This design was run with modified .lib files in place of the original ASAP7 PDK's. Gate delays, capacitances and power were changed (see the excerpt below), so these are not the results of the original ASAP7. The PDK's .lef, .gds and wire RC files are unchanged.

[src/rtl/uart_cmd_parser_pkg.sv]
// uart_cmd_parser_pkg: shared definitions for the UART calculator command parser.
// Holds the parser state encoding, the dtype / operator / error-code values, the
// ASCII constants recognised in a frame, and a helper that maps an operator byte
// to its operator code.
package uart_cmd_parser_pkg;

  typedef enum logic [2:0] {
    StIdle,
    StFmtSp,
    StType,
    StTypeSp,
    StOpA,
    StOpB,
    StPend,
    StDiscard
  } state_e;

  // dtype values
  localparam logic [1:0] DtypeNone = 2'd0;
  localparam logic [1:0] DtypeS    = 2'd1;
  localparam logic [1:0] DtypeU    = 2'd2;

  // operator values
  localparam logic [2:0] OpNone = 3'd0;
  localparam logic [2:0] OpAdd  = 3'd1;
  localparam logic [2:0] OpSub  = 3'd2;
  localparam logic [2:0] OpMul  = 3'd3;
  localparam logic [2:0] OpDiv  = 3'd4;

  // err_code values
  localparam logic [2:0] ErrNone    = 3'd0;
  localparam logic [2:0] ErrBadChar = 3'd1;
  localparam logic [2:0] ErrEmpty   = 3'd2;
  localparam logic [2:0] ErrOvf     = 3'd3;
  localparam logic [2:0] ErrOverrun = 3'd4;
  localparam logic [2:0] ErrTimeout = 3'd5;

  // ASCII constants
  localparam logic [7:0] AsciiSp    = 8'h20;
  localparam logic [7:0] AsciiCr    = 8'h0D;
  localparam logic [7:0] AsciiLf    = 8'h0A;
  localparam logic [7:0] AsciiI     = 8'h49;
  localparam logic [7:0] AsciiS     = 8'h53;
  localparam logic [7:0] AsciiU     = 8'h55;
  localparam logic [7:0] AsciiEq    = 8'h3D;
  localparam logic [7:0] AsciiPlus  = 8'h2B;
  localparam logic [7:0] AsciiMinus = 8'h2D;
  localparam logic [7:0] AsciiStar  = 8'h2A;
  localparam logic [7:0] AsciiSlash = 8'h2F;

  // Returns OpNone when the byte is not one of the four operator characters.
  function automatic logic [2:0] op_decode(input logic [7:0] b);
    logic [2:0] op;
    op = OpNone;
    case (b)
      AsciiPlus:  op = OpAdd;
      AsciiMinus: op = OpSub;
      AsciiStar:  op = OpMul;
      AsciiSlash: op = OpDiv;
      default:    op = OpNone;
    endcase
    return op;
  endfunction

endpackage

[src/rtl/uart_cmd_parser_if.sv]
// uart_cmd_parser_if: byte-stream input, parsed-command output and error report of
// the command parser.
//   rx_data/rx_valid          received byte and its one-cycle strobe (no backpressure)
//   dtype/operator/src1/src2  parsed command, held while out_valid
//   out_valid/out_ready       command handshake towards the ALU
//   err_valid/err_code        one-cycle error pulse, code held until the next error
// Modports: master = byte source / ALU side, slave = parser.
interface uart_cmd_parser_if #(
  parameter int unsigned DATA_W = 16
);
  logic [7:0]        rx_data;
  logic              rx_valid;
  logic [1:0]        dtype;
  logic [2:0]        operator;
  logic [DATA_W-1:0] src1;
  logic [DATA_W-1:0] src2;
  logic              out_valid;
  logic              out_ready;
  logic              err_valid;
  logic [2:0]        err_code;

  modport master (
    output rx_data, rx_valid, out_ready,
    input  dtype, operator, src1, src2, out_valid, err_valid, err_code
  );

  modport slave (
    input  rx_data, rx_valid, out_ready,
    output dtype, operator, src1, src2, out_valid, err_valid, err_code
  );
endinterface

[src/rtl/uart_cmd_parser_hex_ascii_decode.sv]
// hex_ascii_decode: combinational ASCII hex-digit decoder.
//   rx_byte_i  input byte
//   is_hex_o   1 when the byte is 0-9, A-F or a-f
//   nibble_o   digit value (0 when not a hex digit)
module hex_ascii_decode (
  input  logic [7:0] rx_byte_i,
  output logic       is_hex_o,
  output logic [3:0] nibble_o
);

  always_comb begin
    is_hex_o = 1'b0;
    nibble_o = 4'd0;
    if (rx_byte_i >= 8'h30 && rx_byte_i <= 8'h39) begin
      is_hex_o = 1'b1;
      nibble_o = rx_byte_i[3:0];
    end else if ((rx_byte_i >= 8'h41 && rx_byte_i <= 8'h46) ||
                 (rx_byte_i >= 8'h61 && rx_byte_i <= 8'h66)) begin
      // 'A'/'a' have low nibble 1, so adding 9 yields 10..15
      is_hex_o = 1'b1;
      nibble_o = rx_byte_i[3:0] + 4'd9;
    end
  end

endmodule

[src/rtl/uart_cmd_parser.sv]
// uart_cmd_parser: parses "I <S|U> <hexA><op><hexB>=" frames from a UART byte stream
// into an ALU command held on a valid/ready output, and reports malformed frames.
//   clk   system clock, rising edge
//   rst   asynchronous active-high reset
//   bus   uart_cmd_parser_if.slave: rx_data/rx_valid in, command + out_valid/out_ready,
//         err_valid/err_code out
// Optional feature: define UART_CMD_PARSER_TIMEOUT_EN to abort a partial frame after
// TIMEOUT_CYC idle cycles with error code TIMEOUT.
module uart_cmd_parser
  import uart_cmd_parser_pkg::*;
#(
  parameter int unsigned DATA_W      = 16,
  parameter int unsigned TIMEOUT_CYC = 100000
) (
  input  logic                clk,
  input  logic                rst,
  uart_cmd_parser_if.slave    bus
);

  localparam int unsigned NDIG = DATA_W / 4;
  localparam int unsigned CntW = $clog2(NDIG + 1);

  if (DATA_W < 4 || DATA_W > 64 || (DATA_W % 4) != 0) begin : gen_bad_data_w
    $error("DATA_W must be a multiple of 4 in the range 4..64");
  end
  if (TIMEOUT_CYC < 2) begin : gen_bad_timeout
    $error("TIMEOUT_CYC must be at least 2");
  end

  state_e            state_q, state_d;
  logic [DATA_W-1:0] acc_a_q, acc_a_d;
  logic [DATA_W-1:0] acc_b_q, acc_b_d;
  logic [CntW-1:0]   cnt_q, cnt_d;
  logic [1:0]        type_q, type_d;
  logic [2:0]        op_q, op_d;
  logic [1:0]        dtype_q, dtype_d;
  logic [2:0]        operator_q, operator_d;
  logic [DATA_W-1:0] src1_q, src1_d;
  logic [DATA_W-1:0] src2_q, src2_d;
  logic              out_valid_q, out_valid_d;
  logic              err_valid_q, err_valid_d;
  logic [2:0]        err_code_q, err_code_d;

`ifdef UART_CMD_PARSER_TIMEOUT_EN
  localparam int unsigned TmoW = $clog2(TIMEOUT_CYC);
  logic [TmoW-1:0]   tmo_q, tmo_d;
`endif

  logic              is_hex;
  logic [3:0]        nibble;
  logic [2:0]        op_code;
  logic              is_ws;
  logic              in_frame;
  logic              raise;
  logic [2:0]        raise_code;
  logic [DATA_W-1:0] acc_shift;

  hex_ascii_decode u_hex_decode (
    .rx_byte_i (bus.rx_data),
    .is_hex_o  (is_hex),
    .nibble_o  (nibble)
  );

  assign op_code  = op_decode(bus.rx_data);
  assign is_ws    = (bus.rx_data == AsciiSp) || (bus.rx_data == AsciiCr) ||
                    (bus.rx_data == AsciiLf);
  assign in_frame = (state_q == StFmtSp) || (state_q == StType) || (state_q == StTypeSp) ||
                    (state_q == StOpA) || (state_q == StOpB);

  // One decoder/shifter serves both operands; only the selected accumulator is written.
  assign acc_shift = ((state_q == StOpB) ? acc_b_q : acc_a_q) << 4 | DATA_W'(nibble);

  always_comb begin
    state_d     = state_q;
    acc_a_d     = acc_a_q;
    acc_b_d     = acc_b_q;
    cnt_d       = cnt_q;
    type_d      = type_q;
    op_d        = op_q;
    dtype_d     = dtype_q;
    operator_d  = operator_q;
    src1_d      = src1_q;
    src2_d      = src2_q;
    out_valid_d = out_valid_q;
    err_valid_d = 1'b0;
    err_code_d  = err_code_q;
    raise       = 1'b0;
    raise_code  = ErrNone;
`ifdef UART_CMD_PARSER_TIMEOUT_EN
    tmo_d       = tmo_q;
`endif

    if (bus.rx_valid) begin
      unique case (state_q)
        StIdle: begin
          if (bus.rx_data == AsciiI) begin
            state_d = StFmtSp;
          end else if (!is_ws) begin
            raise      = 1'b1;
            raise_code = ErrBadChar;
          end
        end
        StFmtSp: begin
          if (bus.rx_data == AsciiSp) begin
            state_d = StType;
          end else begin
            raise      = 1'b1;
            raise_code = ErrBadChar;
          end
        end
        StType: begin
          if (bus.rx_data == AsciiS) begin
            type_d  = DtypeS;
            state_d = StTypeSp;
          end else if (bus.rx_data == AsciiU) begin
            type_d  = DtypeU;
            state_d = StTypeSp;
          end else begin
            raise      = 1'b1;
            raise_code = ErrBadChar;
          end
        end
        StTypeSp: begin
          if (bus.rx_data == AsciiSp) begin
            acc_a_d = '0;
            cnt_d   = '0;
            state_d = StOpA;
          end else begin
            raise      = 1'b1;
            raise_code = ErrBadChar;
          end
        end
        StOpA, StOpB: begin
          if (is_hex) begin
            if (cnt_q == CntW'(NDIG)) begin
              raise      = 1'b1;
              raise_code = ErrOvf;
            end else begin
              if (state_q == StOpA) acc_a_d = acc_shift;
              else                  acc_b_d = acc_shift;
              cnt_d = cnt_q + CntW'(1);
            end
          end else if (state_q == StOpA && op_code != OpNone) begin
            if (cnt_q != '0) begin
              op_d    = op_code;
              acc_b_d = '0;
              cnt_d   = '0;
              state_d = StOpB;
            end else begin
              raise      = 1'b1;
              raise_code = ErrEmpty;
            end
          end else if (state_q == StOpB && bus.rx_data == AsciiEq) begin
            if (cnt_q != '0) begin
              src1_d      = acc_a_q;
              src2_d      = acc_b_q;
              dtype_d     = type_q;
              operator_d  = op_q;
              out_valid_d = 1'b1;
              state_d     = StPend;
            end else begin
              raise      = 1'b1;
              raise_code = ErrEmpty;
            end
          end else begin
            raise      = 1'b1;
            raise_code = ErrBadChar;
          end
        end
        StPend: begin
          // Byte is dropped; the held command is untouched.
          raise      = 1'b1;
          raise_code = ErrOverrun;
        end
        StDiscard: begin
          if (bus.rx_data == AsciiEq) state_d = StIdle;
        end
        default: state_d = StIdle;
      endcase
    end

    if (raise && in_frame) state_d = StDiscard;

    // Handshake wins over a same-cycle overrun: the command still retires.
    if (state_q == StPend && out_valid_q && bus.out_ready) begin
      out_valid_d = 1'b0;
      state_d     = StIdle;
    end

`ifdef UART_CMD_PARSER_TIMEOUT_EN
    if (bus.rx_valid) begin
      tmo_d = '0;
    end else if (in_frame || state_q == StDiscard) begin
      if (tmo_q == TmoW'(TIMEOUT_CYC - 1)) begin
        raise      = 1'b1;
        raise_code = ErrTimeout;
        acc_a_d    = '0;
        acc_b_d    = '0;
        cnt_d      = '0;
        tmo_d      = '0;
        state_d    = StIdle;
      end else begin
        tmo_d = tmo_q + TmoW'(1);
      end
    end
`endif

    if (raise) begin
      err_valid_d = 1'b1;
      err_code_d  = raise_code;
    end
  end

  always_ff @(posedge clk or posedge rst) begin
    if (rst) begin
      state_q     <= StIdle;
      acc_a_q     <= '0;
      acc_b_q     <= '0;
      cnt_q       <= '0;
      type_q      <= DtypeNone;
      op_q        <= OpNone;
      dtype_q     <= DtypeNone;
      operator_q  <= OpNone;
      src1_q      <= '0;
      src2_q      <= '0;
      out_valid_q <= 1'b0;
      err_valid_q <= 1'b0;
      err_code_q  <= ErrNone;
`ifdef UART_CMD_PARSER_TIMEOUT_EN
      tmo_q       <= '0;
`endif
    end else begin
      state_q     <= state_d;
      acc_a_q     <= acc_a_d;
      acc_b_q     <= acc_b_d;
      cnt_q       <= cnt_d;
      type_q      <= type_d;
      op_q        <= op_d;
      dtype_q     <= dtype_d;
      operator_q  <= operator_d;
      src1_q      <= src1_d;
      src2_q      <= src2_d;
      out_valid_q <= out_valid_d;
      err_valid_q <= err_valid_d;
      err_code_q  <= err_code_d;
`ifdef UART_CMD_PARSER_TIMEOUT_EN
      tmo_q       <= tmo_d;
`endif
    end
  end

  assign bus.dtype     = dtype_q;
  assign bus.operator  = operator_q;
  assign bus.src1      = src1_q;
  assign bus.src2      = src2_q;
  assign bus.out_valid = out_valid_q;
  assign bus.err_valid = err_valid_q;
  assign bus.err_code  = err_code_q;

endmodule

[src/flat_wrapper.sv]
// flat-port wrapper written by rule: the top's interface ports become plain ports
module uart_cmd_parser_flat import uart_cmd_parser_pkg::*;
#(
  parameter int unsigned DATA_W      = 16,
  parameter int unsigned TIMEOUT_CYC = 100000
)
  (clk, rst, bus_rx_data, bus_rx_valid, bus_out_ready, bus_dtype, bus_operator, bus_src1, bus_src2, bus_out_valid, bus_err_valid, bus_err_code);
  uart_cmd_parser_if #(.DATA_W(DATA_W)) bus_i ();
  input  logic clk;
  input  logic rst;
  input wire logic [$bits(bus_i.rx_data)-1:0] bus_rx_data;
  input wire logic [$bits(bus_i.rx_valid)-1:0] bus_rx_valid;
  input wire logic [$bits(bus_i.out_ready)-1:0] bus_out_ready;
  output wire logic [$bits(bus_i.dtype)-1:0] bus_dtype;
  output wire logic [$bits(bus_i.operator)-1:0] bus_operator;
  output wire logic [$bits(bus_i.src1)-1:0] bus_src1;
  output wire logic [$bits(bus_i.src2)-1:0] bus_src2;
  output wire logic [$bits(bus_i.out_valid)-1:0] bus_out_valid;
  output wire logic [$bits(bus_i.err_valid)-1:0] bus_err_valid;
  output wire logic [$bits(bus_i.err_code)-1:0] bus_err_code;
  assign bus_i.rx_data = bus_rx_data;
  assign bus_i.rx_valid = bus_rx_valid;
  assign bus_i.out_ready = bus_out_ready;
  assign bus_dtype = bus_i.dtype;
  assign bus_operator = bus_i.operator;
  assign bus_src1 = bus_i.src1;
  assign bus_src2 = bus_i.src2;
  assign bus_out_valid = bus_i.out_valid;
  assign bus_err_valid = bus_i.err_valid;
  assign bus_err_code = bus_i.err_code;
  uart_cmd_parser #(.DATA_W(DATA_W), .TIMEOUT_CYC(TIMEOUT_CYC)) u_core (.clk(clk), .rst(rst), .bus(bus_i));
endmodule
[config.mk]
export PLATFORM = asap7
export DESIGN_NAME = uart_cmd_parser_flat
export DESIGN_NICKNAME = d
export VERILOG_FILES = /design/src/rtl/uart_cmd_parser_pkg.sv /design/src/rtl/uart_cmd_parser_if.sv /design/src/rtl/uart_cmd_parser_hex_ascii_decode.sv /design/src/rtl/uart_cmd_parser.sv /design/src/flat_wrapper.sv
export SDC_FILE = /design/constraint.sdc
export NUM_CORES = 1
export LEC_CHECK = 0
export BUFFER_PORTS_ARGS = -buffer_cell BUFx2_ASAP7_75t_R
export CAP_MARGIN = 25
export CORE_MARGIN = 1
export CORE_UTILIZATION = 48
export CORNER = WC
export CTS_BUF_LIST = BUFx2_ASAP7_75t_R BUFx4_ASAP7_75t_R BUFx8_ASAP7_75t_R
export DETAILED_ROUTE_END_ITERATION = 8
export MAX_ROUTING_LAYER = M5
export PLACE_DENSITY = 0.8
export SKIP_LAST_GASP = 1
export SYNTH_ARGS = -nofsm -noshare
export SYNTH_HDL_FRONTEND = slang
export SYNTH_SLANG_ARGS = --single-unit
export WC_NLDM_LIB_FILES = /design/modified/asap7sc7p5t_AO_RVT_SS_nldm_211120.lib /design/modified/asap7sc7p5t_INVBUF_RVT_SS_nldm_220122.lib /design/modified/asap7sc7p5t_OA_RVT_SS_nldm_211120.lib /design/modified/asap7sc7p5t_SIMPLE_RVT_SS_nldm_211120.lib /design/modified/asap7sc7p5t_SEQ_RVT_SS_nldm_220123.lib
[constraint.sdc]
# times in ps, capacitances in fF
create_clock -name clk -period 1220 [get_ports clk]
set_input_delay 122 -clock clk [delete_from_list [all_inputs] [get_ports clk]]
set_output_delay 122 -clock clk [all_outputs]
set_load 10 [all_outputs]
[asap7_excerpts/config.mk]
# Some lines of asap7/config.mk
# A value set with ?= is a default, which the design's own settings replace.
export DONT_USE_CELLS          = *x1p*_ASAP7* *xp*_ASAP7*
export DONT_USE_CELLS          += SDF* ICG*
export PLACE_DENSITY ?= 0.60
export MIN_ROUTING_LAYER       ?= M2
export MIN_CLK_ROUTING_LAYER   ?= M4
export MAX_ROUTING_LAYER       ?= M7
[asap7_excerpts/tech.lef]
# Some lines of asap7/lef/asap7_tech_1x_201209.lef
LAYER M2
  TYPE ROUTING ;
  DIRECTION HORIZONTAL ;
  WIDTH 0.018 ;
  PITCH 0.045 0.036 ;
END M2
LAYER M3
  TYPE ROUTING ;
  DIRECTION VERTICAL ;
  PITCH 0.036 ;
  WIDTH 0.018 ;
END M3
LAYER M4
  TYPE ROUTING ;
  DIRECTION HORIZONTAL ;
  PITCH 0.048 ;
  WIDTH 0.024 ;
END M4
LAYER M5
  TYPE ROUTING ;
  DIRECTION VERTICAL ;
  PITCH 0.048 ;
  WIDTH 0.024 ;
END M5
LAYER M6
  TYPE ROUTING ;
  DIRECTION HORIZONTAL ;
  PITCH 0.064 ;
  WIDTH 0.032 ;
END M6
LAYER M7
  TYPE ROUTING ;
  DIRECTION VERTICAL ;
  PITCH 0.064 ;
  WIDTH 0.032 ;
  TYPE ROUTING ;
  DIRECTION VERTICAL ;
END M7
# Some lines of asap7/lef/asap7sc7p5t_28_R_1x_220121a.lef
SITE asap7sc7p5t
  CLASS CORE ;
  SIZE 0.054 BY 0.270 ;
END asap7sc7p5t
[asap7_excerpts/setRC.tcl]
# Some lines of asap7/setRC.tcl
# kohm/um and fF/um, for estimates until the routed wires are extracted.
set_layer_rc -layer M2 -resistance 4.62311E-02 -capacitance 1.84542E-01
set_layer_rc -layer M3 -resistance 3.63251E-02 -capacitance 1.53955E-01
set_layer_rc -layer M4 -resistance 2.03083E-02 -capacitance 1.89434E-01
set_layer_rc -layer M5 -resistance 1.93005E-02 -capacitance 1.71593E-01
set_layer_rc -layer M6 -resistance 1.18619E-02 -capacitance 1.76146E-01
set_layer_rc -layer M7 -resistance 1.25311E-02 -capacitance 1.47030E-01
set_wire_rc -signal -resistance 3.23151E-02 -capacitance 1.73323E-01
set_wire_rc -clock -resistance 5.13971E-02 -capacitance 1.44549E-01
[asap7_excerpts/modified/cells.lib]
/* Modified .lib (not the original ASAP7 values) */
/* An excerpt, not the whole library; the values are the modified ones that the flow read. It holds,
   for a selection of cell families, the type with the most total area after synthesis of the first
   run. It also covers part of the worst setup path after synthesis of the first run. Some of that
   path's arcs have their delay table, with only the index points near the path's slews and loads.
   Of an arc's conditions, only those that set its delay on the path are kept. Further tables are
   examples, with their first few index points only. All files have the units and conditions of the
   first. Everything else is left out. */
/* /design/modified/asap7sc7p5t_AO_RVT_SS_nldm_211120.lib (modified) */
library (asap7sc7p5t_AO_RVT_SS_nldm_211120) {
  delay_model : table_lookup;
  capacitive_load_unit (1,ff);
  leakage_power_unit : "1pW";
  time_unit : "1ps";
  voltage_unit : "1V";
  nom_voltage : 0.63;
  lu_table_template (delay_template_7x7_x1) {
    variable_1 : input_net_transition;
    variable_2 : total_output_net_capacitance;
  }
  cell (AO21x1_ASAP7_75t_R) {
    area : 0.08748;
    leakage_power () {
      value : 877.564;
    }
    pin (Y) {
      direction : output;
      function : "(A1 * A2) + (B)";
      timing () {
        related_pin : "A1";
        timing_sense : positive_unate;
        timing_type : combinational;
        cell_rise (delay_template_7x7_x1) {
          index_1 ("5, 10, 20");
          index_2 ("0.72, 1.44");
          values ( \
            "21.8321, 26.4778", \
            "22.9493, 27.5977", \
            "25.1101, 29.7282" \
          );
        }
      }
    }
    pin (A1) {
      direction : input;
      capacitance : 0.565957;
    }
    pin (A2) {
      direction : input;
      capacitance : 0.581077;
    }
    pin (B) {
      direction : input;
      capacitance : 0.582055;
    }
  }
}
/* /design/modified/asap7sc7p5t_INVBUF_RVT_SS_nldm_220122.lib (modified) */
library (asap7sc7p5t_INVBUF_RVT_SS_nldm_211120) {
  lu_table_template (delay_template_7x7_x1) {
    variable_1 : input_net_transition;
    variable_2 : total_output_net_capacitance;
  }
  cell (BUFx2_ASAP7_75t_R) {
    area : 0.0729;
    leakage_power () {
      value : 1753.89;
    }
    pin (Y) {
      direction : output;
      function : "A";
    }
    pin (A) {
      direction : input;
      capacitance : 0.491305;
    }
  }
  cell (BUFx6f_ASAP7_75t_R) {
    area : 0.1458;
    pin (Y) {
      direction : output;
      function : "A";
      timing () {
        related_pin : "A";
        timing_sense : positive_unate;
        timing_type : combinational;
        cell_rise (delay_template_7x7_x1) {
          index_1 ("5, 10");
          index_2 ("2.88, 5.76");
          values ( \
            "21.9708, 26.0238", \
            "24.0059, 28.1278" \
          );
        }
      }
    }
    pin (A) {
      direction : input;
      capacitance : 1.08566;
    }
  }
  cell (INVx1_ASAP7_75t_R) {
    area : 0.04374;
    leakage_power () {
      value : 799.089;
    }
    pin (Y) {
      direction : output;
      function : "!A";
      timing () {
        related_pin : "A";
        timing_sense : negative_unate;
        timing_type : combinational;
        cell_rise (delay_template_7x7_x1) {
          index_1 ("5, 10");
          index_2 ("0.72, 1.44, 2.88");
          values ( \
            "10.6316, 15.6469, 25.5502", \
            "12.5249, 17.5749, 27.4895" \
          );
        }
      }
    }
    pin (A) {
      direction : input;
      capacitance : 0.497739;
    }
  }
}
/* /design/modified/asap7sc7p5t_OA_RVT_SS_nldm_211120.lib (modified) */
library (asap7sc7p5t_OA_RVT_SS_nldm_211120) {
  lu_table_template (delay_template_7x7_x1) {
    variable_1 : input_net_transition;
    variable_2 : total_output_net_capacitance;
  }
  power_lut_template (power_template_7x7_x1) {
    variable_1 : input_transition_time;
    variable_2 : total_output_net_capacitance;
  }
  cell (OA21x2_ASAP7_75t_R) {
    area : 0.10206;
    leakage_power () {
      value : 2146.28;
    }
    pin (Y) {
      direction : output;
      function : "(A1 * B) + (A2 * B)";
      timing () {
        related_pin : "B";
        timing_sense : positive_unate;
        timing_type : combinational;
        when : "(A1 * !A2)";
        cell_rise (delay_template_7x7_x1) {
          index_1 ("40, 80");
          index_2 ("1.44, 2.88");
          values ( \
            "57.87, 66.2082", \
            "69.7559, 78.3372" \
          );
        }
      }
      internal_power () {
        related_pin : "B";
        when : "(!A1 * A2)";
        rise_power (power_template_7x7_x1) {
          index_1 ("5, 10, 20");
          index_2 ("1.44, 2.88, 5.76");
          values ( \
            "0.239518, 0.25004, 0.259843", \
            "0.236167, 0.246318, 0.25629", \
            "0.230507, 0.239699, 0.249657" \
          );
        }
      }
    }
    pin (A1) {
      direction : input;
      capacitance : 0.425794;
    }
    pin (A2) {
      direction : input;
      capacitance : 0.450627;
    }
    pin (B) {
      direction : input;
      capacitance : 0.441235;
    }
  }
}
/* /design/modified/asap7sc7p5t_SIMPLE_RVT_SS_nldm_211120.lib (modified) */
library (asap7sc7p5t_SIMPLE_RVT_SS_nldm_211120) {
  lu_table_template (delay_template_7x7_x1) {
    variable_1 : input_net_transition;
    variable_2 : total_output_net_capacitance;
  }
  power_lut_template (power_template_7x7_x1) {
    variable_1 : input_transition_time;
    variable_2 : total_output_net_capacitance;
  }
  cell (AND3x1_ASAP7_75t_R) {
    area : 0.08748;
    leakage_power () {
      value : 859.446;
    }
    pin (Y) {
      direction : output;
      function : "(A * B * C)";
    }
    pin (A) {
      direction : input;
      capacitance : 0.592561;
    }
    pin (B) {
      direction : input;
      capacitance : 0.552024;
    }
    pin (C) {
      direction : input;
      capacitance : 0.55117;
    }
  }
  cell (AND4x2_ASAP7_75t_R) {
    area : 0.11664;
    pin (Y) {
      direction : output;
      function : "(A * B * C * D)";
      timing () {
        related_pin : "B";
        timing_sense : positive_unate;
        timing_type : combinational;
        cell_fall (delay_template_7x7_x1) {
          index_1 ("5, 10, 20");
          index_2 ("1.44, 2.88, 5.76");
          values ( \
            "23.3158, 27.415, 34.4881", \
            "25.0015, 29.0953, 36.1702", \
            "28.4242, 32.4951, 39.5779" \
          );
        }
      }
    }
    pin (A) {
      direction : input;
      capacitance : 0.596071;
    }
    pin (B) {
      direction : input;
      capacitance : 0.550957;
    }
    pin (C) {
      direction : input;
      capacitance : 0.547037;
    }
    pin (D) {
      direction : input;
      capacitance : 0.566124;
    }
  }
  cell (MAJx2_ASAP7_75t_R) {
    area : 0.13122;
    leakage_power () {
      value : 1802.74;
    }
    pin (Y) {
      direction : output;
      function : "(A * B) + (A * C) + (B * C)";
      timing () {
        related_pin : "A";
        timing_sense : positive_unate;
        timing_type : combinational;
        cell_rise (delay_template_7x7_x1) {
          index_1 ("5, 10");
          index_2 ("1.44, 2.88, 5.76");
          values ( \
            "36.4665, 43.2394, 54.9682", \
            "38.2207, 44.9748, 56.7178" \
          );
        }
      }
    }
    pin (A) {
      direction : input;
      capacitance : 0.489174;
    }
    pin (B) {
      direction : input;
      capacitance : 0.920682;
    }
    pin (C) {
      direction : input;
      capacitance : 0.776706;
    }
  }
  cell (NAND2x1_ASAP7_75t_R) {
    area : 0.08748;
    leakage_power () {
      value : 928.109;
    }
    pin (Y) {
      direction : output;
      function : "(!A) + (!B)";
      timing () {
        related_pin : "A";
        timing_sense : negative_unate;
        timing_type : combinational;
        cell_rise (delay_template_7x7_x1) {
          index_1 ("5, 10, 20");
          index_2 ("0.72, 1.44");
          values ( \
            "14.0395, 18.4912", \
            "15.5816, 20.0715", \
            "18.8996, 23.3623" \
          );
        }
      }
      internal_power () {
        related_pin : "B";
        rise_power (power_template_7x7_x1) {
          index_1 ("5, 10");
          index_2 ("0.72, 1.44, 2.88");
          values ( \
            "0.241541, 0.249096, 0.254592", \
            "0.231621, 0.241081, 0.247633" \
          );
        }
      }
    }
    pin (A) {
      direction : input;
      capacitance : 0.869405;
    }
    pin (B) {
      direction : input;
      capacitance : 0.868977;
    }
  }
  cell (NOR2x1_ASAP7_75t_R) {
    area : 0.08748;
    leakage_power () {
      value : 757.417;
    }
    pin (Y) {
      direction : output;
      function : "(!A * !B)";
    }
    pin (A) {
      direction : input;
      capacitance : 0.949607;
    }
    pin (B) {
      direction : input;
      capacitance : 0.965211;
    }
  }
  cell (NOR3x1_ASAP7_75t_R) {
    area : 0.16038;
    pin (Y) {
      direction : output;
      function : "(!A * !B * !C)";
      timing () {
        related_pin : "B";
        timing_sense : negative_unate;
        timing_type : combinational;
        cell_fall (delay_template_7x7_x1) {
          index_1 ("10, 20");
          index_2 ("0.72, 1.44");
          values ( \
            "20.4794, 25.2564", \
            "25.0902, 29.7765" \
          );
        }
      }
    }
    pin (A) {
      direction : input;
      capacitance : 1.24902;
    }
    pin (B) {
      direction : input;
      capacitance : 1.21074;
    }
    pin (C) {
      direction : input;
      capacitance : 1.16517;
    }
  }
  cell (OR3x1_ASAP7_75t_R) {
    area : 0.08748;
    leakage_power () {
      value : 1165.69;
    }
    pin (Y) {
      direction : output;
      function : "(A) + (B) + (C)";
    }
    pin (A) {
      direction : input;
      capacitance : 0.609589;
    }
    pin (B) {
      direction : input;
      capacitance : 0.567102;
    }
    pin (C) {
      direction : input;
      capacitance : 0.567681;
    }
  }
  cell (OR5x1_ASAP7_75t_R) {
    area : 0.11664;
    pin (Y) {
      direction : output;
      function : "(A) + (B) + (C) + (D) + (E)";
      timing () {
        related_pin : "E";
        timing_sense : positive_unate;
        timing_type : combinational;
        cell_fall (delay_template_7x7_x1) {
          index_1 ("20, 40");
          index_2 ("1.44, 2.88, 5.76");
          values ( \
            "89.6821, 102.088, 122.147", \
            "93.1005, 105.539, 125.573" \
          );
        }
      }
    }
    pin (A) {
      direction : input;
      capacitance : 0.536194;
    }
    pin (B) {
      direction : input;
      capacitance : 0.48256;
    }
    pin (C) {
      direction : input;
      capacitance : 0.480845;
    }
    pin (D) {
      direction : input;
      capacitance : 0.482266;
    }
    pin (E) {
      direction : input;
      capacitance : 0.523554;
    }
  }
  cell (TIEHIx1_ASAP7_75t_R) {
    area : 0.04374;
    leakage_power () {
      value : 1.09466;
    }
    pin (H) {
      direction : output;
      function : "1";
    }
  }
  cell (XNOR2x2_ASAP7_75t_R) {
    area : 0.16038;
    leakage_power () {
      value : 3312.76;
    }
    pin (Y) {
      direction : output;
      function : "(A * B) + (!A * !B)";
      timing () {
        related_pin : "A";
        timing_sense : positive_unate;
        timing_type : combinational;
        when : "B";
        cell_rise (delay_template_7x7_x1) {
          index_1 ("5, 10");
          index_2 ("1.44, 2.88, 5.76");
          values ( \
            "39.3156, 46.5713, 59.1079", \
            "40.9472, 48.2055, 60.7433" \
          );
        }
      }
    }
    pin (A) {
      direction : input;
      capacitance : 0.884147;
    }
    pin (B) {
      direction : input;
      capacitance : 0.841615;
    }
  }
}
/* /design/modified/asap7sc7p5t_SEQ_RVT_SS_nldm_220123.lib (modified) */
library (asap7sc7p5t_SEQ_RVT_SS_nldm_220123) {
  lu_table_template (delay_template_7x7) {
    variable_1 : input_net_transition;
    variable_2 : total_output_net_capacitance;
  }
  power_lut_template (passive_power_template_7x1) {
    variable_1 : input_transition_time;
  }
  cell (DFFASRHQNx1_ASAP7_75t_R) {
    area : 0.37908;
    leakage_power () {
      value : 4124.52;
    }
    pin (QN) {
      direction : output;
      function : "IQN";
      timing () {
        related_pin : "CLK";
        timing_sense : non_unate;
        timing_type : rising_edge;
        cell_rise (delay_template_7x7) {
          index_1 ("5, 10, 20");
          index_2 ("0.72, 1.44, 2.88");
          values ( \
            "104.821, 116.123, 134.864", \
            "107.382, 118.704, 137.439", \
            "112.55, 123.883, 142.621" \
          );
        }
      }
    }
    pin (CLK) {
      direction : input;
      capacitance : 0.325487;
      internal_power () {
        when : "(!D * !RESETN * !SETN * !QN)";
        rise_power (passive_power_template_7x1) {
          index_1 ("5, 10");
          values ( \
            "0.265335, 0.26337" \
          );
        }
      }
    }
    pin (D) {
      direction : input;
      capacitance : 0.395858;
    }
    pin (RESETN) {
      direction : input;
      capacitance : 0.528019;
    }
    pin (SETN) {
      direction : input;
      capacitance : 0.769807;
    }
    ff (IQN,IQNN) {
      clear : "!SETN";
      clocked_on : "CLK";
      next_state : "!D";
      preset : "!RESETN";
    }
  }
}
Results with the modified .lib:
Use of the excerpt's cells after synthesis of the first run --
Instances and area:
- DFFASRHQNx1 | number 85, total area 32.222 µm²
- OA21x2 | number 59, total area 6.022 µm²
- NAND2x1 | number 46, total area 4.024 µm²
- INVx1 | number 79, total area 3.455 µm²
- AO21x1 | number 34, total area 2.974 µm²
- NOR2x1 | number 22, total area 1.925 µm²
- BUFx2 | number 24, total area 1.750 µm²
- OR3x1 | number 19, total area 1.662 µm²
- AND3x1 | number 14, total area 1.225 µm²
- OR5x1 | number 7, total area 0.816 µm²
- NOR3x1 | number 3, total area 0.481 µm²
- BUFx6f | number 3, total area 0.437 µm²
- XNOR2x2 | number 2, total area 0.321 µm²
- MAJx2 | number 1, total area 0.131 µm²
- AND4x2 | number 1, total area 0.117 µm²
- TIEHIx1 | number 1, total area 0.044 µm²
- types not in the excerpt (17) | number 92, total area 10.337 µm²
- total | number 492, total area 67.943 µm²

Cell delays on the worst setup path before layout of the first run --
Ideal clock, no wire load.
Launch: path kind input -> register, arrival at the input port 122.0 ps
Arc by arc:
- BUFx6f | arc A->Y, transitions rise->rise, slew at the input 0.0 ps, load capacitance 5.16 fF, cell delay 23.1 ps, arrival at the output 145.1 ps
- NOR3x1 | arc B->Y, transitions rise->fall, slew at the input 19.8 ps, load capacitance 0.52 fF, cell delay 23.7 ps, arrival at the output 168.8 ps
- OR5x1 | arc E->Y, transitions fall->fall, slew at the input 25.2 ps, load capacitance 3.11 fF, cell delay 104.6 ps, arrival at the output 273.4 ps
- OA21x2 | arc A2->Y, transitions fall->fall, slew at the input 56.8 ps, load capacitance 1.08 fF, cell delay 71.3 ps, arrival at the output 344.6 ps
- BUFx6f | arc A->Y, transitions fall->fall, slew at the input 24.7 ps, load capacitance 3.73 fF, cell delay 33.6 ps, arrival at the output 378.3 ps
- AND4x2 | arc B->Y, transitions fall->fall, slew at the input 14.8 ps, load capacitance 2.62 fF, cell delay 30.0 ps, arrival at the output 408.3 ps
- OA211x2 | arc A1->Y, transitions fall->fall, slew at the input 18.1 ps, load capacitance 0.49 fF, cell delay 68.8 ps, arrival at the output 477.1 ps
- BUFx2 | arc A->Y, transitions fall->fall, slew at the input 28.3 ps, load capacitance 4.16 fF, cell delay 47.1 ps, arrival at the output 524.2 ps
- BUFx3 | arc A->Y, transitions fall->fall, slew at the input 30.0 ps, load capacitance 5.02 fF, cell delay 44.0 ps, arrival at the output 568.2 ps
- OAI21x1 | arc B->Y, transitions fall->rise, slew at the input 26.0 ps, load capacitance 0.44 fF, cell delay 18.9 ps, arrival at the output 587.1 ps
- OA21x2 | arc B->Y, transitions rise->rise, slew at the input 41.5 ps, load capacitance 0.40 fF, cell delay 52.3 ps, arrival at the output 639.3 ps
End of the path: arrival 639.3 ps, required time 1170.7 ps, setup slack 531.4 ps

Results with the modified .lib:
==> flow_metrics.env, run 1 <==
export IMPL_cts_buffer_depth=2
export IMPL_ys_warn_count=1
export IMPL_m3_length_um=671
export IMPL_cts_sinks=85
export IMPL_post_cts_setup_buffer_count=0
export IMPL_finalSetupTns_ps=0
export IMPL_synth_flop_cell="DFFASRHQNx1"
export IMPL_yosysTopAreaCellShare_pct=47.42
export IMPL_timing_fmax_ghz=1.202
export IMPL_hold_viol_final=0
export IMPL_drc_errors=0
export IMPL_cts_buffers=9
export IMPL_synth_largest_area_cell="DFFASRHQNx1"
export IMPL_ant_nets=0
export IMPL_ys_ff_latch=85
export IMPL_status="complete, no violations"
export IMPL_fin_worst_skew_ps=7.081
export IMPL_rrSetupSlack_ps=388
export IMPL_via_count=4663
export IMPL_io_pins=54
export IMPL_grt_max_degree=48
export IMPL_dp_hpwl_um=925.8
export IMPL_floorplan_die_area_um2=193.1
export IMPL_grt_pass1_vias=4374
export IMPL_cp_end_kind="register"
export IMPL_routedWlPerCell_um=1.777
export IMPL_synth_area_leaders="DFFASRHQNx1 47%, OA21x2 8.9%, OAI21x1 6.0%"
export IMPL_async_flop_share_pct=100.0
export IMPL_final_instance_count_excl_fill=704
export IMPL_synthDistinctLibCells=33
export IMPL_dieWidth_um=13.90
export IMPL_gp_congestion=0.5926
export IMPL_cts_tree="built"
export IMPL_fin_crit_ps=832.2
export IMPL_max_cap_violations=0
export IMPL_drive_gt1_share_pct=25.08
export IMPL_ir_worst_vdd_v=0.001425
export IMPL_p_int_uw=170.4
export IMPL_clk_pin_slew_ps=34
export IMPL_core_um2=137.3
export IMPL_place_inst=690
export IMPL_maxSlewHeadroom_pct=20.78
export IMPL_final_util_pct=56.58
export IMPL_startpoint_type="register"
export IMPL_cp_max_fo=21
export IMPL_insertedDiodeCount=0
export IMPL_reg2reg_to="u_core.acc_a_q[1]"
export IMPL_die_h_um=13.90
export IMPL_worstSetupPathType="reg2reg"
export IMPL_drt_initial_drc_count=124
export IMPL_syn_avg_cell_area_um2=0.1381
export IMPL_switching_share_pct=31.82
export IMPL_wl_m4_um=83
export IMPL_cts_resized=0
export IMPL_p_seq_share_pct=37.6
export IMPL_htree_levels=3
export IMPL_gr_usage_m3_pct=17.29
export IMPL_clk_latency_ps=98
export IMPL_start_util_pct=49.49
export IMPL_portBuffers=53
export IMPL_grt_use_m2_pct=18.15
export IMPL_p_total_uw=251.0
export IMPL_critPathArrivalTime_ps=880
export IMPL_hold_slack_ps=32.55
export IMPL_grt_usage_pct=10.65
export IMPL_root_buffer="BUFx4"
export IMPL_min_path_type="in2async"
export IMPL_slew_violations=0
export IMPL_rsz0062_at_grt="no"
export IMPL_synthCells=492
export IMPL_finalCritPeriodShare_pct=68.21
export IMPL_placementRows=43
export IMPL_dr_pass1_iters=3
export IMPL_critPathRequiredTime_ps=1268
export IMPL_grtUsagem4_pct=1.703
export IMPL_netSwitchingPower_uw=79.85
export IMPL_cts_hold_buf=0
export IMPL_combPwrFrac_pct=41.9
export IMPL_p_leak_nw=712.3
export IMPL_ys_seq_area_share_pct=47.42
export IMPL_worstMarginPinSlew_ps=253.5
export IMPL_r2r_cells=7
export IMPL_netlist_area_um2=67.94
export IMPL_top_usage_layer="M2"
export IMPL_pwr_share_clk_pct=20.5
export IMPL_crit_reg2reg_launch="u_core.state_q[2]"
export IMPL_wl_m2_um=461
export IMPL_crit_start="u_core.state_q[2]"
export IMPL_finalNetCount=627
export IMPL_crit_end="u_core.acc_a_q[1]"
export IMPL_p_per_area_nw_per_um2=3231
export IMPL_setup_viol=0
export IMPL_syn2layout_area_growth_pct=14.33
export IMPL_wl_um=1251
export IMPL_grt_pass1_wl_um=2061
export IMPL_vias_per_cell=6.624
export IMPL_grt_overflow=0
## kinds of logic after synthesis
family,Yosys count,synth area share (%)
AOI/OAI and AO/OA,148,23.07
xor gates and xnor gates,2,0.4721
adders and majority gates,1,0.1931
buffers and inverters,111,8.906
DFF,85,47.42
other,1,0.06438
and+or+nand+nor,144,19.87
## final cells by class
cell class | instances | area (um^2)
Fill cell | 700 | 59.62
Sequential cell | 85 | 32.22
Multi-Input combinational cell | 295 | 29.63
Timing Repair Buffer | 59 | 4.389
Tie cell | 85 | 3.718
Inverter | 80 | 3.543
Tap cell | 86 | 2.508
Clock buffer | 13 | 1.618
Clock inverter | 1 | 0.05832
## metal layers
| metal | vias to the layer above | part of all wire (%) |
|---|---|---|
| M7 | - | 0 |
| M6 | 0 | 0 |
| M5 | 0 | 2.8 |
| M4 | 40 | 6.6 |
| M3 | 233 | 54 |
| M2 | 2596 | 37 |
| M1 | 1794 | - |
## per-stage QoR
step	instance area, um^2	worst slack [ps]
2_1_floorplan	71.62	531.4
3_3_place_gp	76.01	384.9
3_5_place_dp	76.01	367.9
4_1_cts	77.68	394.1
5_1_grt	77.68	364.0
6_report	77.68	387.8
## registers in the layout, indices dropped and copies added (netlist names), 16 cells and up
register,count
u_core.acc_a_q,16
u_core.acc_b_q,16
u_core.bus.src1,16
u_core.bus.src2,16
## cell usage after synthesis (all sizes together) (5+ instances only)
library cell / number
AND2: 7
AND3: 14
AND4: 7
AO21: 34
AO32: 5
AOI21: 8
BUF: 31
DFFASRHQN: 85
INV: 80
NAND2: 46
NOR2: 22
OA21: 59
OAI21: 35
OR2: 5
OR3: 19
OR4: 9
OR5: 7
## cell usage in the layout (no fill, tap or decap)
cell         instances
AND2x2               7
AND3x1              14
AND4x1               6
AND4x2               1
AND5x1               3
AO211x2              1
AO21x1              34
AO221x1              1
AO22x1               1
AO32x1               4
AO32x2               1
AOI21x1              8
AOI221x1             1
BUFx2               53
BUFx3                6
BUFx4                9
BUFx8                4
DFFASRHQNx1         85
INVx1               78
INVx2                2
INVx3                1
MAJx2                1
NAND2x1             46
NAND3x1              2
NOR2x1              22
NOR3x1               3
OA211x2              3
OA21x2              59
OAI21x1             35
OR2x2                5
OR3x1               19
OR4x1                9
OR5x1                7
TIEHIx1             85
XNOR2x2              2
## how the worst min path moves through the flow
stage	end	cells past startpoint
global placement	u_core.bus.out_valid	1
finish	u_core.bus.src2[8]	2
global route	u_core.bus.src2[8]	2
detailed placement	u_core.bus.out_valid	1
floorplan	u_core.bus.out_valid	1
CTS	u_core.bus.src2[8]	2
## critical path: stages, from the launching register on
cell	delay, ps
DFFASRHQNx1	192
INVx1	69
NAND2x1	129
AO21x1	56
AND3x1	121
INVx2	102
OR4x1	83
OAI21x1	21
## power by group through the flow
stage | clock, mW | sequential [mW] | combinational [mW]
6_report | 0.0514 | 0.0943 | 0.105
5_1_grt | 0.0539 | 0.0952 | 0.109
4_1_cts | 0.0520 | 0.0944 | 0.105
3_5_place_dp | 0 | 0.0962 | 0.104
3_3_place_gp | 0 | 0.0960 | 0.103
2_1_floorplan | 0 | 0.0931 | 0.0972
No activity file was read; power rests on OpenSTA's default activity.
==> run 2, diff against run 1 <==
--- a/config.mk
+++ b/config.mk
@@ -13,7 +13,7 @@
 export CTS_BUF_LIST = BUFx2_ASAP7_75t_R BUFx4_ASAP7_75t_R BUFx8_ASAP7_75t_R
 export DETAILED_ROUTE_END_ITERATION = 8
 export MAX_ROUTING_LAYER = M5
-export PLACE_DENSITY = 0.8
+export PLACE_DENSITY = 0.82
 export SKIP_LAST_GASP = 1
 export SYNTH_ARGS = -nofsm -noshare
 export SYNTH_HDL_FRONTEND = slang
==> constraint.sdc (replaced) <==
# times in ps, capacitances in fF
create_clock -name clk -period 690 [get_ports clk]
set_input_delay 69 -clock clk [delete_from_list [all_inputs] [get_ports clk]]
set_output_delay 69 -clock clk [all_outputs]
set_load 10 [all_outputs]
Results with the modified .lib:
==> run 2 against run 1 <==
Utilization rose by 0.58 points. Sequential share of layout area decreased by 0.42 points. Count of clock-buffer cells in the layout did not move. Power is 76% higher. Hold slack worse by 11 ps. Clock skew decreased by 0.59 ps. Global-route usage grew 0.38 points. Fmax grew 40%. Cell count rose by 1.4%. Sequential power is 74% higher. Combinational power increased by 86%. Clock power is 63% higher. Critical path type unchanged. Highest routed layer unchanged.
==> flow_metrics.env, run 2 (synthesis results as in run 1) <==
export IMPL_io_pins=54
export IMPL_cts_sinks=85
export IMPL_placementRows=43
export IMPL_grt_use_m2_pct=18.79
export IMPL_dr_pass1_iters=2
export IMPL_p_per_area_nw_per_um2=5634
export IMPL_vias_per_cell=6.703
export IMPL_cts_buffers=9
export IMPL_grt_overflow=0
export IMPL_ir_worst_vdd_v=0.002226
export IMPL_combPwrFrac_pct=44.0
export IMPL_crit_slowest_cell="DFFASRHQNx1"
export IMPL_fin_worst_skew_ps=6.496
export IMPL_min_path_type="in2async"
export IMPL_startpoint_type="register"
export IMPL_floorplan_die_area_um2=193.1
export IMPL_rsz0062_at_grt="no"
export IMPL_dieWidth_um=13.90
export IMPL_pwr_share_clk_pct=18.9
export IMPL_grt_pass1_vias=4432
export IMPL_critPathRequiredTime_ps=748
export IMPL_root_buffer="BUFx4"
export IMPL_grt_usage_pct=11.03
export IMPL_finalSetupTns_ps=0
export IMPL_syn2layout_area_growth_pct=15.51
export IMPL_drive_gt1_share_pct=26.27
export IMPL_core_um2=137.3
export IMPL_drc_errors=0
export IMPL_gp_congestion=0.5854
export IMPL_grt_pass1_wl_um=2123
export IMPL_status="complete, no violations"
export IMPL_finalNetCount=635
export IMPL_p_seq_share_pct=37.0
export IMPL_critPathArrivalTime_ps=654
export IMPL_switching_share_pct=32.52
export IMPL_maxSlewHeadroom_pct=31.32
export IMPL_finalCritPeriodShare_pct=86.38
export IMPL_cts_buffer_depth=2
export IMPL_start_util_pct=49.49
export IMPL_p_leak_nw=731.1
export IMPL_timing_fmax_ghz=1.678
export IMPL_cts_tree="built"
export IMPL_wl_um=1275
export IMPL_cts_resized=0
export IMPL_max_cap_violations=0
export IMPL_hold_viol_final=0
export IMPL_worstMarginPinSlew_ps=219.8
export IMPL_htree_levels=3
export IMPL_mostFrequentLayoutCells="85 x DFFASRHQNx1, 85 x TIEHIx1, 78 x INVx1"
export IMPL_path_buf_inv=2
export IMPL_cp_max_fo=40
export IMPL_ant_nets=0
export IMPL_setup_viol=0
export IMPL_dp_hpwl_um=956.4
export IMPL_insertedDiodeCount=0
export IMPL_clk_latency_ps=98
export IMPL_portBuffers=53
export IMPL_netSwitchingPower_uw=143.8
export IMPL_cpPeakStageDelay_ps=139
export IMPL_grtUsagem4_pct=1.785
export IMPL_p_int_uw=297.7
export IMPL_slew_violations=0
export IMPL_clk_pin_slew_ps=35
export IMPL_via_count=4786
export IMPL_worstSetupPathType="reg2reg"
export IMPL_gr_usage_m3_pct=17.93
export IMPL_fin_crit_ps=596.0
export IMPL_die_h_um=13.90
export IMPL_grt_max_degree=56
export IMPL_path_cells="BUFx3 > OR3x1 > OR2x2 > OR4x1 > BUFx6f > NAND2x1 > OA21x2"
export IMPL_hold_slack_ps=22.05
export IMPL_drt_initial_drc_count=163
export IMPL_routedWlPerCell_um=1.786
export IMPL_cp_top_family="simple AND/OR/NAND/NOR gates"
export IMPL_cp_end_kind="register"
export IMPL_top_usage_layer="M2"
run 2: cell types whose count changed in the layout (fill, tap and decap cells not counted), sizes merged:
cell,change
INV,+2
BUF,+8
run 2: final timing paths:
path / from / end / slack [ps] / cells after the start
max: u_core.state_q[2] / u_core.bus.src2[11] / 94 / 7
min: rst / u_core.bus.src2[9] / 22 / 3
max reg2reg: u_core.state_q[2] / u_core.bus.src2[11] / 94 / 7
min reg2reg: u_core.bus.out_valid / u_core.bus.out_valid / 112 / 1
max in group asynchronous: rst / u_core.bus.src2[7] / 474 / 4
min in group clk: bus_rx_data[5] / u_core.op_q[1] / 27 / 3
run 2: power by group through the flow:
| stage | logic (mW) | registers (mW) | clock network (mW) |
|---|---|---|---|
| finish | 0.195 | 0.164 | 0.0837 |
| floorplan | 0.172 | 0.164 | 0 |
| global route | 0.202 | 0.165 | 0.0893 |
| global placement | 0.190 | 0.167 | 0 |
| CTS | 0.194 | 0.164 | 0.0847 |
| detailed placement | 0.193 | 0.167 | 0 |
run 2: worst register-to-register path, stage delays in order (launching register included):
cell	delay (ps)
DFFASRHQNx1	139
BUFx3	57
OR3x1	60
OR2x2	56
OR4x1	85
BUFx6f	57
NAND2x1	52
OA21x2	51
run 2: what timing repair did:
| item | 4_1_cts | 5_1_grt |
|---|---|---|
| endpoints found under the hold margin | 22 | 0 |
| hold buffers | 1 | 0 |
| setup buffers | 0 | 0 |
run 2: routing by layer:
metal	wire length [um]	vias to the layer above
M1	-	1812
M2	443	2643
M3	690	285
M4	104	46
M5	36	0
M6	0	0
M7	0	-
run 2: per-stage QoR:
step                      cells  utilization [%]  area, um^2  setup WS (ps)  total power, mW
after floorplan             576                -       71.62          54.35           0.3360
after global placement      697            55.93       76.79          29.46           0.3572
after detailed placement    697            55.93       76.79          18.89           0.3601
after CTS                   714            57.16       78.48          93.24           0.4421
after global routing        714            57.16       78.48          66.46           0.4565
final                       714            57.16       78.48          93.95           0.4422
run 2: layout make-up:
| type | instances | area (um^2) |
|---|---|---|
| clock buffer | 13 | 1.414 |
| clock inverter | 3 | 0.2041 |
| fill | 739 | 58.82 |
| inverter | 80 | 3.543 |
| multi-input combinational | 295 | 29.63 |
| sequential | 85 | 32.22 |
| tap | 86 | 2.508 |
| tie | 85 | 3.718 |
| timing repair buffer | 67 | 5.249 |
==> run 3, diff against run 2 <==
--- a/config.mk
+++ b/config.mk
@@ -14,6 +14,7 @@
 export DETAILED_ROUTE_END_ITERATION = 8
 export MAX_ROUTING_LAYER = M5
 export PLACE_DENSITY = 0.82
+export RECOVER_POWER = 25
 export SKIP_LAST_GASP = 1
 export SYNTH_ARGS = -nofsm -noshare
 export SYNTH_HDL_FRONTEND = slang
Results with the modified .lib:
==> run 3 against run 2 <==
The run now ends with max-slew violations unresolved. Clock skew unchanged. Utilization about the same. Sequential share of layout area about the same. Combinational power about the same. Register-to-register slack about the same. Global-route usage unchanged. Non-clock buffer count unchanged. First-iteration DRC count unchanged. Hold slack improved by 5.3 ps. Cell area about the same. Setup slack unchanged.
==> flow_metrics.env, run 3 (synthesis results as in run 1) <==
export IMPL_via_count=4786
export IMPL_timing_fmax_ghz=1.678
export IMPL_grt_pass1_vias=4432
export IMPL_grt_pass1_wl_um=2123
export IMPL_post_cts_setup_buffer_count=0
export IMPL_cts_tree="built"
export IMPL_critPathRequiredTime_ps=748
export IMPL_cp_max_fo=40
export IMPL_cts_resized=0
export IMPL_crit_reg2reg_launch="u_core.state_q[2]"
export IMPL_final_instance_count_excl_fill=714
export IMPL_gp_congestion=0.5854
export IMPL_final_cell_area_um2=78.46
export IMPL_drt_initial_drc_count=163
export IMPL_place_inst=697
export IMPL_fin_worst_skew_ps=6.496
export IMPL_finalCritPeriodShare_pct=86.38
export IMPL_finalSetupTns_ps=0
export IMPL_min_path_type="in2reg"
export IMPL_worstSetupPathType="reg2reg"
export IMPL_p_total_uw=442.3
export IMPL_clk_pin_slew_ps=35
export IMPL_floorplan_die_area_um2=193.1
export IMPL_critPathArrivalTime_ps=654
export IMPL_r2r_cells=7
export IMPL_p_per_area_nw_per_um2=5638
export IMPL_cp_end_kind="register"
export IMPL_path_cells="BUFx3 > OR3x1 > OR2x2 > OR4x1 > BUFx6f > NAND2x1 > OA21x2"
export IMPL_fin_crit_ps=596.0
export IMPL_startpoint_type="register"
export IMPL_core_um2=137.3
export IMPL_setup_viol=0
export IMPL_path_buf_inv=2
export IMPL_routedWlPerCell_um=1.786
export IMPL_placementRows=43
export IMPL_drc_errors=0
export IMPL_cts_buffer_depth=2
export IMPL_worstMarginPinSlew_ps=612.7
export IMPL_ant_nets=0
export IMPL_grt_overflow=0
export IMPL_htree_levels=3
export IMPL_max_cap_violations=0
export IMPL_dieWidth_um=13.90
export IMPL_slew_violations=56
export IMPL_finalNetCount=635
export IMPL_dr_pass1_iters=2
export IMPL_dp_hpwl_um=956.4
export IMPL_root_buffer="BUFx4"
export IMPL_cts_sinks=85
export IMPL_wl_um=1275
export IMPL_crit_cells=7
export IMPL_mostFrequentLayoutCells="85 x DFFASRHQNx1, 85 x TIEHIx1, 79 x INVx1"
export IMPL_final_util_pct=57.14
export IMPL_drive_gt1_share_pct=26.11
export IMPL_ir_worst_vdd_v=0.002227
export IMPL_vias_per_cell=6.703
export IMPL_clk_latency_ps=98
export IMPL_hp_start="bus_rx_data[5]"
export IMPL_whs_path_depth=3
export IMPL_cts_hold_buf=1
export IMPL_violations="max-slew violations"
export IMPL_crit_slowest_cell="DFFASRHQNx1"
export IMPL_p_leak_nw=730.3
export IMPL_rrSetupSlack_ps=94
export IMPL_place_area_um2=76.79
export IMPL_grt_max_degree=56
export IMPL_cp_top_family="simple AND/OR/NAND/NOR gates"
export IMPL_crit_start="u_core.state_q[2]"
export IMPL_portBuffers=53
export IMPL_rsz0062_at_grt="no"
export IMPL_grt_usage_pct=11.03
export IMPL_cpPeakStageDelay_ps=139
export IMPL_start_util_pct=49.49
export IMPL_syn2layout_area_growth_pct=15.47
export IMPL_die_h_um=13.90
export IMPL_insertedDiodeCount=0
export IMPL_io_pins=54
export IMPL_hold_viol_final=0
export IMPL_maxSlewHeadroom_pct=-91.46
export IMPL_cts_buffers=9
export IMPL_status="finished with violations"
[run 3: cell types whose count changed in the layout (fill, tap and decap cells not counted)]
cell | before | now
INVx1 | 78 | 79
INVx3 | 3 | 2
[run 3: worst paths after layout]
path	endpoint
worst min register to register	u_core.bus.out_valid
worst max register to register	u_core.bus.src2[11]
worst max-delay path	u_core.bus.src2[11]
worst min-delay path	u_core.op_q[1]
max in group asynchronous	u_core.bus.src2[7]
min in group asynchronous	u_core.bus.src2[9]
[run 3: layout make-up]
class                           instances  area [um^2]
Clock inverter                          3       0.2041
Multi-Input combinational cell        295        29.63
Inverter                               80        3.514
Clock buffer                           13        1.414
Timing Repair Buffer                   67        5.249
Sequential cell                        85        32.22
Tie cell                               85        3.718
Fill cell                             740        58.84
Tap cell                               86        2.508
[run 3: metal layers]
| layer | GRT usage, % | wire, um | share of wire [%] | up-vias |
|---|---|---|---|---|
| M1 | - | - | - | 1812 |
| M4 | 1.785 | 104 | 8.2 | 46 |
| M2 | 18.79 | 443 | 35 | 2643 |
| M6 | - | 0 | 0 | 0 |
| M7 | - | 0 | 0 | - |
| M3 | 17.93 | 690 | 54 | 285 |
| M5 | 2.718 | 36 | 2.8 | 0 |
[run 3: report_power, final]
group / internal (mW) / leakage, nW / switching (mW)
clock: 0.0529 / 24.9 / 0.0308
sequential: 0.149 / 199 / 0.0150
combinational: 0.0962 / 506 / 0.0981
total: 0.298 / 730 / 0.144
[run 3: stage by stage]
| step | setup WS (ps) | hold WS [ps] |
|---|---|---|
| global route | 66.46 | 16.30 |
| global placement | 29.46 | 110.7 |
| finish | 93.95 | 27.39 |
| CTS | 93.24 | 21.48 |
| floorplan | 54.35 | 92.37 |
| detailed placement | 18.89 | 113.3 |
[run 3: tightest hold or removal path: stages]
cell and delay, ps:
BUFx2 35, AND5x1 36, AO21x1 24
